===== config.mk =====
export PLATFORM = asap7
export DESIGN_NAME = alu_result_monitor_flat
export DESIGN_NICKNAME = d
export VERILOG_FILES = /design/src/rtl/alu_result_monitor_if.sv /design/src/rtl/alu_result_monitor.sv /design/src/flat_wrapper.sv
export SDC_FILE = /design/constraint.sdc
export NUM_CORES = 1
export LEC_CHECK = 0
export BUFFER_PORTS_ARGS = -buffer_cell BUFx3_ASAP7_75t_R
export CAP_MARGIN = 30
export CORE_AREA = 1.2 1.2 24.8 36.7
export CORNER = TC
export CTS_CLUSTER_SIZE = 30
export DETAILED_ROUTE_END_ITERATION = 8
export DIE_AREA = 0 0 26 37.9
export RECOVER_POWER = 100
export SETUP_SLACK_MARGIN = 20.0
export SLEW_MARGIN = 20
export SYNTH_ARGS = -nofsm -noshare
export SYNTH_HDL_FRONTEND = slang
export SYNTH_SLANG_ARGS = --single-unit

===== constraint.sdc =====
# times in ps, capacitances in fF
create_clock -name clk -period 495 [get_ports clk]
set_input_delay 99 -clock clk [delete_from_list [all_inputs] [get_ports clk]]
set_output_delay 99 -clock clk [all_outputs]
set_load 2 [all_outputs]

===== src/rtl/alu_result_monitor_if.sv =====
// ALU writeback capture bus and record-stream handshake for alu_result_monitor.
// The master side drives the ALU outputs and out_ready; the monitor is the slave.
interface alu_result_monitor_if #(
    parameter int unsigned SEQ_W = 8
);
    logic             in_valid;
    logic [3:0]       in_a;
    logic [3:0]       in_b;
    logic [1:0]       in_op;
    logic [3:0]       in_result;
    logic             in_carry;
    logic             in_zero;
    logic             in_overflow;
    logic             out_valid;
    logic             out_ready;
    logic [SEQ_W+17:0] out_data;

    modport master (
        output in_valid, in_a, in_b, in_op, in_result, in_carry, in_zero, in_overflow,
        output out_ready,
        input  out_valid, out_data
    );

    modport slave (
        input  in_valid, in_a, in_b, in_op, in_result, in_carry, in_zero, in_overflow,
        input  out_ready,
        output out_valid, out_data
    );
endinterface


===== src/rtl/alu_result_monitor.sv =====
// Captures ALU writeback records, recomputes the golden result, tags mismatches and
// queues records in a show-ahead FIFO with drop and mismatch counters.
module alu_result_monitor #(
    parameter int unsigned DEPTH = 16,
    parameter int unsigned SEQ_W = 8,
    parameter int unsigned CNT_W = 16
) (
    input  logic                     clk,
    input  logic                     rst,
    alu_result_monitor_if.slave      bus,
    input  logic                     clear,
    output logic [$clog2(DEPTH):0]   fifo_count,
    output logic [CNT_W-1:0]         drop_cnt,
    output logic [CNT_W-1:0]         mismatch_cnt,
    output logic                     mismatch_seen
);
    localparam int unsigned PTR_W = $clog2(DEPTH);
    localparam int unsigned REC_W = SEQ_W + 18;
    localparam logic [PTR_W:0] FULL_CNT = (PTR_W + 1)'(DEPTH);

    logic [SEQ_W-1:0] seq_q;

    // Stage 1: raw capture of the ALU outputs
    logic             s1_valid_q;
    logic [SEQ_W-1:0] s1_seq_q;
    logic [1:0]       s1_op_q;
    logic [3:0]       s1_a_q;
    logic [3:0]       s1_b_q;
    logic [3:0]       s1_res_q;
    logic             s1_carry_q;
    logic             s1_zero_q;
    logic             s1_ovf_q;

    // Stage 2: checked record awaiting FIFO push
    logic             s2_valid_q;
    logic [REC_W-1:0] s2_rec_q;

    logic [4:0] sum;
    logic [4:0] diff;
    logic [3:0] gold_res;
    logic       gold_carry;
    logic       gold_zero;
    logic       gold_ovf;
    logic       mismatch;

    logic [REC_W-1:0] mem [DEPTH];
    logic [PTR_W-1:0] wr_ptr_q;
    logic [PTR_W-1:0] rd_ptr_q;
    logic [PTR_W:0]   count_q;
    logic             push_ok;
    logic             pop;
    logic             drop;

    always_ff @(posedge clk) begin
        if (rst) begin
            seq_q      <= '0;
            s1_valid_q <= 1'b0;
            s1_seq_q   <= '0;
            s1_op_q    <= '0;
            s1_a_q     <= '0;
            s1_b_q     <= '0;
            s1_res_q   <= '0;
            s1_carry_q <= 1'b0;
            s1_zero_q  <= 1'b0;
            s1_ovf_q   <= 1'b0;
        end else begin
            s1_valid_q <= bus.in_valid;
            if (bus.in_valid) begin
                seq_q      <= seq_q + 1'b1;
                s1_seq_q   <= seq_q;
                s1_op_q    <= bus.in_op;
                s1_a_q     <= bus.in_a;
                s1_b_q     <= bus.in_b;
                s1_res_q   <= bus.in_result;
                s1_carry_q <= bus.in_carry;
                s1_zero_q  <= bus.in_zero;
                s1_ovf_q   <= bus.in_overflow;
            end
        end
    end

    always_comb begin
        sum        = {1'b0, s1_a_q} + {1'b0, s1_b_q};
        diff       = {1'b0, s1_a_q} - {1'b0, s1_b_q};
        gold_res   = '0;
        gold_carry = 1'b0;
        gold_ovf   = 1'b0;
        unique case (s1_op_q)
            2'b00: begin
                gold_res   = sum[3:0];
                gold_carry = sum[4];
                gold_ovf   = (s1_a_q[3] == s1_b_q[3]) && (s1_a_q[3] != sum[3]);
            end
            2'b01: begin
                gold_res   = diff[3:0];
                gold_carry = diff[4];
                gold_ovf   = (s1_a_q[3] != s1_b_q[3]) && (s1_a_q[3] != diff[3]);
            end
            2'b10: gold_res = s1_a_q & s1_b_q;
            2'b11: gold_res = s1_a_q | s1_b_q;
        endcase
        gold_zero = (gold_res == 4'h0);
        mismatch  = (gold_res != s1_res_q) || (gold_carry != s1_carry_q) ||
                    (gold_zero != s1_zero_q) || (gold_ovf != s1_ovf_q);
    end

    always_ff @(posedge clk) begin
        if (rst) begin
            s2_valid_q <= 1'b0;
            s2_rec_q   <= '0;
        end else begin
            s2_valid_q <= s1_valid_q;
            if (s1_valid_q) begin
                s2_rec_q <= {s1_seq_q, s1_op_q, s1_a_q, s1_b_q, s1_res_q,
                             s1_carry_q, s1_zero_q, s1_ovf_q, mismatch};
            end
        end
    end

    // A full FIFO still accepts a push when the head leaves in the same cycle
    assign pop     = (count_q != '0) && bus.out_ready;
    assign push_ok = s2_valid_q && ((count_q != FULL_CNT) || pop);
    assign drop    = s2_valid_q && !push_ok;

    always_ff @(posedge clk) begin
        if (!rst && push_ok) begin
            mem[wr_ptr_q] <= s2_rec_q;
        end
    end

    always_ff @(posedge clk) begin
        if (rst) begin
            wr_ptr_q <= '0;
            rd_ptr_q <= '0;
            count_q  <= '0;
        end else begin
            if (push_ok) wr_ptr_q <= wr_ptr_q + 1'b1;
            if (pop)     rd_ptr_q <= rd_ptr_q + 1'b1;
            if (push_ok && !pop)      count_q <= count_q + 1'b1;
            else if (!push_ok && pop) count_q <= count_q - 1'b1;
        end
    end

    // Clear beats a same-cycle increment; counters saturate at all-ones
    always_ff @(posedge clk) begin
        if (rst || clear) begin
            drop_cnt      <= '0;
            mismatch_cnt  <= '0;
            mismatch_seen <= 1'b0;
        end else begin
            if (drop && (drop_cnt != '1)) drop_cnt <= drop_cnt + 1'b1;
            if (s1_valid_q && mismatch) begin
                mismatch_seen <= 1'b1;
                if (mismatch_cnt != '1) mismatch_cnt <= mismatch_cnt + 1'b1;
            end
        end
    end

    assign bus.out_valid = (count_q != '0);
    assign bus.out_data  = mem[rd_ptr_q];
    assign fifo_count    = count_q;
endmodule


===== src/flat_wrapper.sv =====
// flat-port wrapper written by rule: the top's interface ports become plain ports
module alu_result_monitor_flat 
#(
    parameter int unsigned DEPTH = 16,
    parameter int unsigned SEQ_W = 8,
    parameter int unsigned CNT_W = 16
)
  (clk, rst, clear, fifo_count, drop_cnt, mismatch_cnt, mismatch_seen, bus_in_valid, bus_in_a, bus_in_b, bus_in_op, bus_in_result, bus_in_carry, bus_in_zero, bus_in_overflow, bus_out_ready, bus_out_valid, bus_out_data);
  alu_result_monitor_if #(.SEQ_W(SEQ_W)) bus_i ();
  input  logic clk;
  input  logic rst;
  input  logic clear;
  output logic [$clog2(DEPTH):0] fifo_count;
  output logic [CNT_W-1:0] drop_cnt;
  output logic [CNT_W-1:0] mismatch_cnt;
  output logic mismatch_seen;
  input wire logic [$bits(bus_i.in_valid)-1:0] bus_in_valid;
  input wire logic [$bits(bus_i.in_a)-1:0] bus_in_a;
  input wire logic [$bits(bus_i.in_b)-1:0] bus_in_b;
  input wire logic [$bits(bus_i.in_op)-1:0] bus_in_op;
  input wire logic [$bits(bus_i.in_result)-1:0] bus_in_result;
  input wire logic [$bits(bus_i.in_carry)-1:0] bus_in_carry;
  input wire logic [$bits(bus_i.in_zero)-1:0] bus_in_zero;
  input wire logic [$bits(bus_i.in_overflow)-1:0] bus_in_overflow;
  input wire logic [$bits(bus_i.out_ready)-1:0] bus_out_ready;
  output wire logic [$bits(bus_i.out_valid)-1:0] bus_out_valid;
  output wire logic [$bits(bus_i.out_data)-1:0] bus_out_data;
  assign bus_i.in_valid = bus_in_valid;
  assign bus_i.in_a = bus_in_a;
  assign bus_i.in_b = bus_in_b;
  assign bus_i.in_op = bus_in_op;
  assign bus_i.in_result = bus_in_result;
  assign bus_i.in_carry = bus_in_carry;
  assign bus_i.in_zero = bus_in_zero;
  assign bus_i.in_overflow = bus_in_overflow;
  assign bus_i.out_ready = bus_out_ready;
  assign bus_out_valid = bus_i.out_valid;
  assign bus_out_data = bus_i.out_data;
  alu_result_monitor #(.DEPTH(DEPTH), .SEQ_W(SEQ_W), .CNT_W(CNT_W)) u_core (.clk(clk), .rst(rst), .bus(bus_i), .clear(clear), .fifo_count(fifo_count), .drop_cnt(drop_cnt), .mismatch_cnt(mismatch_cnt), .mismatch_seen(mismatch_seen));
endmodule

==> run_results.csv, run 1 <==
group,metric,value,unit
sta,worstMarginPinSlew,291,ps
routing,drt-pass1-iter-count,4,
setup_path,cpPeakStageDelay,76,ps
final_layout,final_common_cell,"DFFHQNx1",
clock_network,clock-sinks,527,
pwr,switching_share,29.8,%
pwr,switching_power,0.00108,W
global_routing,gr-total-overflow,0,
logic_synthesis,netlist_area,371,um2
sta,finalHoldViolations,0,
clock_network,clkTransAtPathRegs,19,ps
logic_synthesis,yosys.area.top_type,"DFFHQNx1",
clock_network,clk_latency,104,ps
setup_path,crit_type,"flop to output pin",
logic_synthesis,synthDistinctLibCells,35,
flow_run,cap_violations,0,
final_layout,insertedDiodeCount,0,
logic_synthesis,yosysWarnings,1,
logic_synthesis,syn_inst,2910,
pwr,clock_power_share,26.5,%
logic_synthesis,ys_seq_area_share,41.4,%
final_layout,finalCoreUtilization,47.8,%
clock_network,htree_num_levels,1,
final_layout,area_growth,6.37,%
logic_synthesis,ys_ff_latch,527,
setup_path,critPathMaxFanout,18,
final_layout,layout_common_cells,"DFFHQNx1 (524), AND3x1 (456), AOI21x1 (405), INVx1 (276), NAND2x1 (275)",
setup_path,required,396,ps
sta,fin_ws,-15.9,ps
logic_synthesis,synth_top_area_share,41.4,%
logic_synthesis,synthSimpleGateAreaFrac,21.9,%
setup_path,endpoint_kind,"output pin",
clock_network,numCtsBuffers,28,
setup_path,critical_path.top_delay_family,"compound AO/OA/AOI/OAI gates",
global_routing,grt_pass1_wl,13500,um
die,die-width,26,um
sta,whs,26.4,ps
clock_network,cts_tree,"built",
global_routing,grt_use_total,10.8,%
logic_synthesis,synth_xor_area_share,0.993,%
die,fp.dieH,37.9,um
routing,drt_iter0_drc,509,
final_layout,nets,2877,
global_routing,first_global_vias,23600,
sta,slew_headroom,8.98,%
routing,ant_nets,0,
sta,slew_viol_final,0,
sta,fmax,1960,MHz
sta,clock_skew,12.9,ps
setup_path,arrival,412,ps
final_layout,drive_above_1_share,23.3,%
setup_path,path_buf_inv,4,
routing,routedWlPerCell,2.95,um
sta,min_period,511,ps
logic_synthesis,synth_fa_ha_area_share,0.236,%
setup_path,crit_path_start_kind,"flop",
outcome,outcome,"complete, but fails checks",
die,dieArea,985,um2
sta,fin_setup_tns,-213,ps
pwr,p_leak,401,nW
clock_network,cts_buffer_depth,3,
sta,fin_crit_sh,103,%
routing,avgViaCountPerCell,8.37,
min_path,min_path_type,"primary input to flop",
logic_synthesis,syn_nets,2935,
routing,drc,0,
sta,setup_viol,24,
setup_path,cp_cell_sequence,"BUFx6f -> BUFx12f -> BUFx6f -> OA211x2 -> OA21x2 -> AO21x1 -> AO21x2 -> BUFx6f",
placement,dp_hpwl,5340,um
pwr,power_per_cell_area,9130,mW/mm2
setup_path,slowest_stage,"DFFHQNx3",
die,core-area,826,um2
setup_path,crit_top_cell,"BUFx6f",
logic_synthesis,postSynthAreaPerCell,0.128,um2
pwr,peakVddDrop,3.26,mV
logic_synthesis,synth_compound_area_share,26.5,%
placement,pre_cts_slack,44.7,ps
outcome,violations,"negative setup slack",
pwr,power_frac_comb,33.6,%
die,ios,87,
die,fp-row-count,130,
sta,rsz0062_at_grt,"true",
placement,io_buffers,86,
pwr,p_int,0.00253,W
clock_network,cts_root_buffer,"BUFx8",
placement,gp_congestion,0.546,
logic_synthesis,yosys-top-cells-area,"DFFHQNx1 (41%), AOI21x1 (13%), AND3x1 (11%)",
global_routing,grt_start_max_net_pins,85,
routing,wl,9240,um
die,start_util,44.9,%
routing,vias,26200,
logic_synthesis,synth_comb_area_leader,"compound AO/OA/AOI/OAI gates",
pwr,power_frac_seq,39.9,%
routing by layer:
layer,track usage [%],wire (um),vias to the layer above
M4,1.48,747,131
M6,0,0,0
M5,1.48,159,0
M2,23.8,3320,14900
M1,-,-,9779
M3,24.8,5010,1468
M7,0,0,-
metrics by stage:
step / power [W] / cell area, um2 / instances
global placement: 0.00245 / 373 / 3037
floorplan: 0.00227 / 371 / 2910
global route: 0.00369 / 395 / 3134
detailed placement: 0.00245 / 373 / 3037
CTS: 0.00358 / 393 / 3122
finish: 0.00361 / 395 / 3134
flip-flops by register name (all words and copies together) (netlist names), 5 cells and up, named ones only:
name and count:
u_core.seq_q 8, u_core.s1_seq_q 8, u_core.drop_cnt 16, u_core.mem 416, u_core.s2_rec_q 26, u_core.mismatch_cnt 16
u_core.fifo_count 5
final cells by class:
| class | instances | area (um2) |
|---|---|---|
| Fill cell | 4130 | 431 |
| Multi-Input combinational cell | 1813 | 184 |
| Sequential cell | 527 | 154 |
| Timing Repair Buffer | 203 | 24.6 |
| Inverter | 279 | 12.3 |
| Clock buffer | 48 | 12.1 |
| Tap cell | 260 | 7.58 |
| Clock inverter | 4 | 0.321 |
synth_stat cells:
| library cell | n |
|---|---|
| FAx1 | 3 |
| AOI211x1 | 3 |
| AND3x1 | 456 |
| INVx1 | 279 |
| OA21x2 | 52 |
| OA31x2 | 2 |
| OR3x1 | 77 |
| OA33x2 | 1 |
| NOR2x2 | 1 |
| AO222x2 | 3 |
| AND4x1 | 7 |
| MAJx2 | 2 |
| BUFx6f | 1 |
| OR5x1 | 3 |
| DFFHQNx1 | 527 |
| OR2x2 | 41 |
| BUFx2 | 290 |
| AOI221x1 | 1 |
| AO211x2 | 1 |
| NAND2x1 | 277 |
| NOR2x1 | 23 |
| NOR3x1 | 1 |
| AND5x1 | 1 |
| AOI21x1 | 405 |
| AO21x1 | 101 |
| AND2x2 | 25 |
| AO221x1 | 3 |
| OA211x2 | 244 |
| NAND3x1 | 3 |
| XNOR2x2 | 18 |
| OAI21x1 | 42 |
| OR4x1 | 7 |
| AO31x2 | 3 |
| XOR2x2 | 5 |
| OA222x2 | 2 |
path summary, 6_finish.rpt:
path	from	end	slack, ps	cells after the start
max	flop	bus_out_data[1]	-16	8
min	rst	u_core.s2_valid_q$_SDFF_PP0_	26	2
max reg2reg	u_core.fifo_count[2]$_SDFFE_PP0P_	u_core.mem[4][4]$_DFFE_PP_	12	7
min reg2reg	u_core.mem[10][22]$_DFFE_PP_	u_core.mem[10][22]$_DFFE_PP_	52	1
timing repair:
item	CTS	global route
hold buffers	0	0
resized for setup	71	30
gates cloned	20	8
pin swaps	36	12
setup buffers	13	4
setup endpoints to repair	26	26
cells by family after synthesis:
kind of cell / count (synthesis)
flip-flops: 527
AO/OA/AOI/OAI: 863
XOR/XNOR: 23
adder cells (fa/ha/maj): 5
AND/OR/NAND/NOR: 922
buffers and inverters: 570
power groups by stage:
| stage | Sequential (W) | Clock [W] | Combinational (W) |
|---|---|---|---|
| after detailed placement | 0.00149 | 0 | 0.000965 |
| final | 0.00144 | 0.000956 | 0.00121 |
| after CTS | 0.00144 | 0.000963 | 0.00118 |
| after floorplan | 0.00145 | 0 | 0.000821 |
| after global placement | 0.00148 | 0 | 0.000962 |
| after global routing | 0.00144 | 0.000997 | 0.00125 |
No activity file was read; power rests on OpenSTA's default activity.
==> inputs of run 2 (changes only) <==
--- a/config.mk
+++ b/config.mk
@@ -12,7 +12,9 @@
 export CTS_CLUSTER_SIZE = 30
 export DETAILED_ROUTE_END_ITERATION = 8
 export DIE_AREA = 0 0 26 37.9
+export PLACE_DENSITY = 0.65
 export RECOVER_POWER = 100
+export REMOVE_ABC_BUFFERS = 1
 export SETUP_SLACK_MARGIN = 20.0
 export SLEW_MARGIN = 20
 export SYNTH_ARGS = -nofsm -noshare
==> constraint.sdc (replaced) <==
# times in ps, capacitances in fF
create_clock -name clk -period 420 [get_ports clk]
set_input_delay 84 -clock clk [delete_from_list [all_inputs] [get_ports clk]]
set_output_delay 84 -clock clk [all_outputs]
set_load 2 [all_outputs]
==> run_results.csv, run 2 (synthesis results as in run 1) <==
group,metric,value,unit
placement,gp_congestion,0.547,
routing,drc,0,
clock_network,cts_hold_repair.buffers,0,
final_layout,top_register,"u_core.mem",
final_layout,finalCoreUtilization,47.6,%
setup_path,required,336,ps
die,fp.dieH,37.9,um
setup_path,endpoint_kind,"output pin",
die,die-width,26,um
routing,routedWlPerCell,2.86,um
sta,slew_viol_final,0,
routing,m2_length,3190,um
clock_network,clkTransAtPathRegs,18,ps
clock_network,clk_latency,103,ps
placement,post-place-cells,3079,
sta,slew_headroom,23.6,%
global_routing,first_global_vias,23400,
sta,fin_setup_tns,-2135,ps
routing,dr_wl_m3,4940,um
final_layout,drive_above_1_share,23.7,%
placement,post_dp_cell_area,378,um2
routing,drt-pass1-iter-count,6,
routing,ant_nets,0,
sta,setup_viol,77,
final_layout,final_common_cell,"DFFHQNx1",
setup_path,crit_path_start_kind,"flop",
clock_network,htree_num_levels,1,
clock_network,numCtsBuffers,27,
clock_network,clock-sinks,527,
pwr,switching_share,30.0,%
setup_path,critPathMaxFanout,40,
global_routing,grt_use_total,10.7,%
die,start_util,44.9,%
routing,drt_iter0_drc,640,
setup_path,crit_type,"flop to output pin",
final_layout,multiInputGateArea,185,um2
sta,whs,18.9,ps
sta,clock_skew,12.9,ps
final_layout,seqCellArea,154,um2
sta,worstMarginPinSlew,244,ps
global_routing,grt_start_max_net_pins,85,
routing,route.m4.wl,794,um
pwr,p_leak,394,nW
pwr,power_frac_seq,41.7,%
routing,wl,9010,um
sta,rsz0062_at_grt,"true",
outcome,outcome,"complete, but fails checks",
clock_network,cts_root_buffer,"BUFx8",
sta,fin_crit_sh,119,%
final_layout,area_growth,5.90,%
final_layout,nets,2896,
final_layout,insertedDiodeCount,0,
die,core-area,826,um2
pwr,power_per_cell_area,10300,mW/mm2
clock_network,cts_buffer_depth,3,
clock_network,cts_tree,"built",
final_layout,layout_common_cells,"DFFHQNx1 (523), AND3x1 (456), AOI21x1 (405), INVx1 (276), NAND2x1 (273)",
pwr,switching_power,0.00121,W
final_layout,stdcell_area,393,um2
placement,dp_hpwl,5480,um
global_routing,grt_pass1_wl,13500,um
sta,min_period,500,ps
flow_run,cap_violations,0,
pwr,peakVddDrop,3.56,mV
sta,fin_ws,-80.0,ps
routing,vias,26300,
pwr,p_int,0.00284,W
final_layout,largest_reg_flops,416,
pwr,power_frac_comb,31.8,%
min_path,min_path_type,"primary input to flop",
final_layout,nFillCells,4107,
final_layout,instances_no_fill,3152,
sta,finalHoldViolations,0,
sta,fmax,2000,MHz
pwr,clock_power_share,26.5,%
placement,io_buffers,86,
die,fp-row-count,130,
setup_path,arrival,416,ps
global_routing,gr-total-overflow,0,
routing,avgViaCountPerCell,8.34,
outcome,violations,"negative setup slack",
final_layout,top_regs,"u_core.mem: 416 flops, u_core.s2_rec_q: 26 flops",
die,ios,87,
die,dieArea,985,um2
[run 2: cell types whose count changed in the layout (fill, tap and decap cells not counted), sizes merged]
cell	previous run	this run
BUF	251	268
CKINVDC	0	1
INV	283	282
OA31	2	3
[run 2: metrics by stage]
step | setup WS (ps) | total power (W)
after floorplan | -1403 | 0.00247
after CTS | -62.4 | 0.00404
final | -80.0 | 0.00405
after global placement | -3.47 | 0.00290
after global routing | -90.0 | 0.00414
after detailed placement | -6.66 | 0.00290
[run 2: final timing paths]
check	slack [ps]	to	depth (start not counted)	from
worst max-delay path	-80	bus_out_data[14]	7	flop
worst max register to register	-18	u_core.mem[4][7]$_DFFE_PP_	7	u_core.fifo_count[3]$_SDFFE_PP0P_
worst min-delay path	19	u_core.s2_rec_q[0]$_SDFFE_PP0P_	2	rst
worst min register to register	52	u_core.mem[10][24]$_DFFE_PP_	1	u_core.mem[10][24]$_DFFE_PP_
[run 2: what timing repair did]
action | in CTS | in global routing
pin swaps | 14 | 14
cloned | 9 | 1
setup endpoints to repair | 40 | 91
gates resized for setup | 60 | 11
setup buffers | 5 | 8
hold endpoints to repair | 0 | 0
[run 2: layout make-up]
class | instances | share of cell area (%)
clock buffer | 46 | 2.83
clock inverter | 4 | 0.163
inverter | 279 | 3.12
multi-input combinational | 1814 | 47.0
sequential | 527 | 39.1
tap | 260 | 1.93
timing repair buffer | 222 | 5.86
[run 2: worst max-delay path: stages, from the launching register on]
cell	delay, ps
DFFHQNx3	77
BUFx6f	31
BUFx16f	26
OA211x2	55
OR3x1	33
AND3x1	19
AO21x1	28
BUFx3	24
[run 2: layer usage]
layer  share of wire (%)  global-route usage [%]
M2                    35                    23.6
M3                    55                    25.0
M4                   8.8                    1.63
M5                   1.0                    1.07
M6                     0                       0
M7                     0                       0
[run 2: power groups by stage]
stage               registers (W)  clock network [W]  logic, W
detailed placement        0.00174                  0   0.00116
global route              0.00169            0.00112   0.00134
floorplan                 0.00180                  0  0.000664
finish                    0.00169            0.00107   0.00129
global placement          0.00174                  0   0.00116
CTS                       0.00169            0.00108   0.00128
==> inputs of run 3 (changes only) <==
--- a/config.mk
+++ b/config.mk
@@ -12,6 +12,7 @@
 export CTS_CLUSTER_SIZE = 30
 export DETAILED_ROUTE_END_ITERATION = 8
 export DIE_AREA = 0 0 26 37.9
+export HOLD_SLACK_MARGIN = 8.0
 export PLACE_DENSITY = 0.65
 export RECOVER_POWER = 100
 export REMOVE_ABC_BUFFERS = 1
==> constraint.sdc (replaced) <==
# times in ps, capacitances in fF
create_clock -name clk -period 420 [get_ports clk]
set_input_delay 42 -clock clk [delete_from_list [all_inputs] [get_ports clk]]
set_output_delay 42 -clock clk [all_outputs]
set_load 2 [all_outputs]
==> run_results.csv, run 3 (synthesis results as in run 1) <==
group,metric,value,unit
setup_path,required,378,ps
final_layout,insertedDiodeCount,0,
die,dieArea,985,um2
routing,avgViaCountPerCell,8.38,
global_routing,grt_use_total,10.8,%
final_layout,final_common_cell,"DFFHQNx1",
setup_path,crit_type,"flop to output pin",
setup_path,arrival,404,ps
sta,worstMarginPinSlew,235,ps
routing,m2_length,3270,um
setup_path,critPathMaxFanout,26,
placement,io_buffers,86,
clock_network,cts_root_buffer,"BUFx8",
outcome,violations,"negative setup slack",
clock_network,cts_tree,"built",
clock_network,clkTransAtPathRegs,20,ps
routing,wl,9400,um
sta,slew_headroom,26.7,%
sta,slew_viol_final,0,
setup_path,endpoint_kind,"output pin",
final_layout,seqCellArea,154,um2
sta,rsz0062_at_grt,"true",
final_layout,nets,2946,
pwr,p_leak,408,nW
sta,whs,10.6,ps
final_layout,largest_reg_flops,416,
outcome,outcome,"complete, but fails checks",
sta,clock_skew,10.8,ps
sta,min_period,446,ps
die,core-area,826,um2
clock_network,clock-sinks,527,
global_routing,gr-total-overflow,0,
routing,ant_nets,0,
pwr,p_total,0.00416,W
pwr,power_per_cell_area,10400,mW/mm2
sta,setup_viol,87,
die,fp.dieH,37.9,um
setup_path,cpPeakStageDelay,77,ps
routing,routedWlPerCell,2.94,um
sta,finalHoldViolations,0,
pwr,peakVddDrop,3.34,mV
routing,drc,0,
routing,drt-pass1-iter-count,4,
sta,fin_setup_tns,-779,ps
clock_network,clk_latency,102,ps
global_routing,grt_pass1_wl,13600,um
die,ios,87,
placement,gp_congestion,0.548,
global_routing,first_global_vias,24000,
setup_path,slowest_stage,"DFFHQNx3",
routing,route.m4.wl,907,um
sta,fmax,2240,MHz
final_layout,nFillCells,4084,
final_layout,layout_common_cells,"DFFHQNx1 (523), AND3x1 (455), AOI21x1 (405), INVx1 (275), NAND2x1 (272)",
setup_path,cp_cell_sequence,"BUFx12f -> BUFx12f -> OA211x2 -> OA21x2 -> AO21x1 -> AO21x1 -> BUFx3",
min_path,min_path_type,"primary input to flop",
setup_path,crit_path_start_kind,"flop",
final_layout,area_growth,7.71,%
routing,vias,26800,
final_layout,instances_no_fill,3201,
global_routing,grt_start_max_net_pins,76,
sta,fin_crit_sh,106,%
clock_network,htree_num_levels,1,
flow_run,cap_violations,0,
placement,dp_hpwl,5520,um
setup_path,critical_path.top_delay_family,"compound AO/OA/AOI/OAI gates",
routing,dr_wl_m3,5110,um
sta,fin_ws,-26.1,ps
final_layout,top_regs,"u_core.mem: 416 flops, u_core.s2_rec_q: 26 flops",
placement,post-place-cells,3071,
clock_network,cts_buffer_depth,3,
routing,drt_iter0_drc,690,
final_layout,top_register,"u_core.mem",
die,start_util,44.9,%
die,fp-row-count,130,
setup_path,path_buf_inv,3,
die,die-width,26,um
final_layout,drive_above_1_share,25.1,%
clock_network,numCtsBuffers,27,
final_layout,multiInputGateArea,185,um2
run 3: report_power, final:
group          total, W  internal [W]  switching, W
registers       0.00169       0.00160     0.0000820
clock network   0.00106      0.000544      0.000521
logic           0.00141      0.000753      0.000656
run 3: layout make-up:
cell class                 count  share of cell area [%]
timing repair buffer         273                    7.57
inverter                     279                    3.09
multi-input combinational   1813                    46.2
clock buffer                  44                    2.72
sequential                   527                    38.4
tap                          260                    1.90
clock inverter                 5                   0.117
run 3: worst paths after layout:
path / startpoint / to / slack [ps] / depth (start not counted)
setup / recovery: flop / bus_out_data[12] / -26 / 7
hold / removal: bus_in_result[0] / u_core.s1_res_q[0]$_SDFFE_PP0P_ / 11 / 5
setup reg to reg: u_core.s1_b_q[0]$_SDFFE_PP0P_ / u_core.mismatch_cnt[12]$_SDFFE_PP0P_ / -16 / 12
hold reg to reg: u_core.mem[10][3]$_DFFE_PP_ / u_core.mem[10][3]$_DFFE_PP_ / 52 / 1
run 3: stage by stage:
stage                     worst slack (ps)  util, %  area (um2)
after global placement               -16.9     45.6         376
after global routing                 -37.6     48.4         400
after CTS                            -25.1     48.0         396
after detailed placement             -18.6     45.6         376
final                                -26.1     48.4         400
after floorplan                      -1361        -         350
run 3: layer usage:
layer	up-vias	track usage (%)	part of all wire [%]
M2	15100	23.8	35
M4	108	1.68	9.6
M5	0	1.25	1.3
M3	1697	24.9	54
M1	9915	-	-
M7	-	0	0
M6	0	0	0
run 3: timing repair:
item,CTS,global route
endpoints found under the hold margin,35,0
hold buffers,39,0
pin swaps,35,23
gates resized for setup,61,40
gates cloned,9,17
setup endpoints to repair,44,91
setup buffers,14,2
run 3: worst reg2reg max path, delay by kind of cell, from the launching register on:
family	cells	stage delay (ps)
xor gates and xnor gates	1	38
and+or+nand+nor	3	83
DFF	1	65
adders and majority gates	1	49
buffers and inverters	1	23
AOI/OAI and AO/OA	6	171
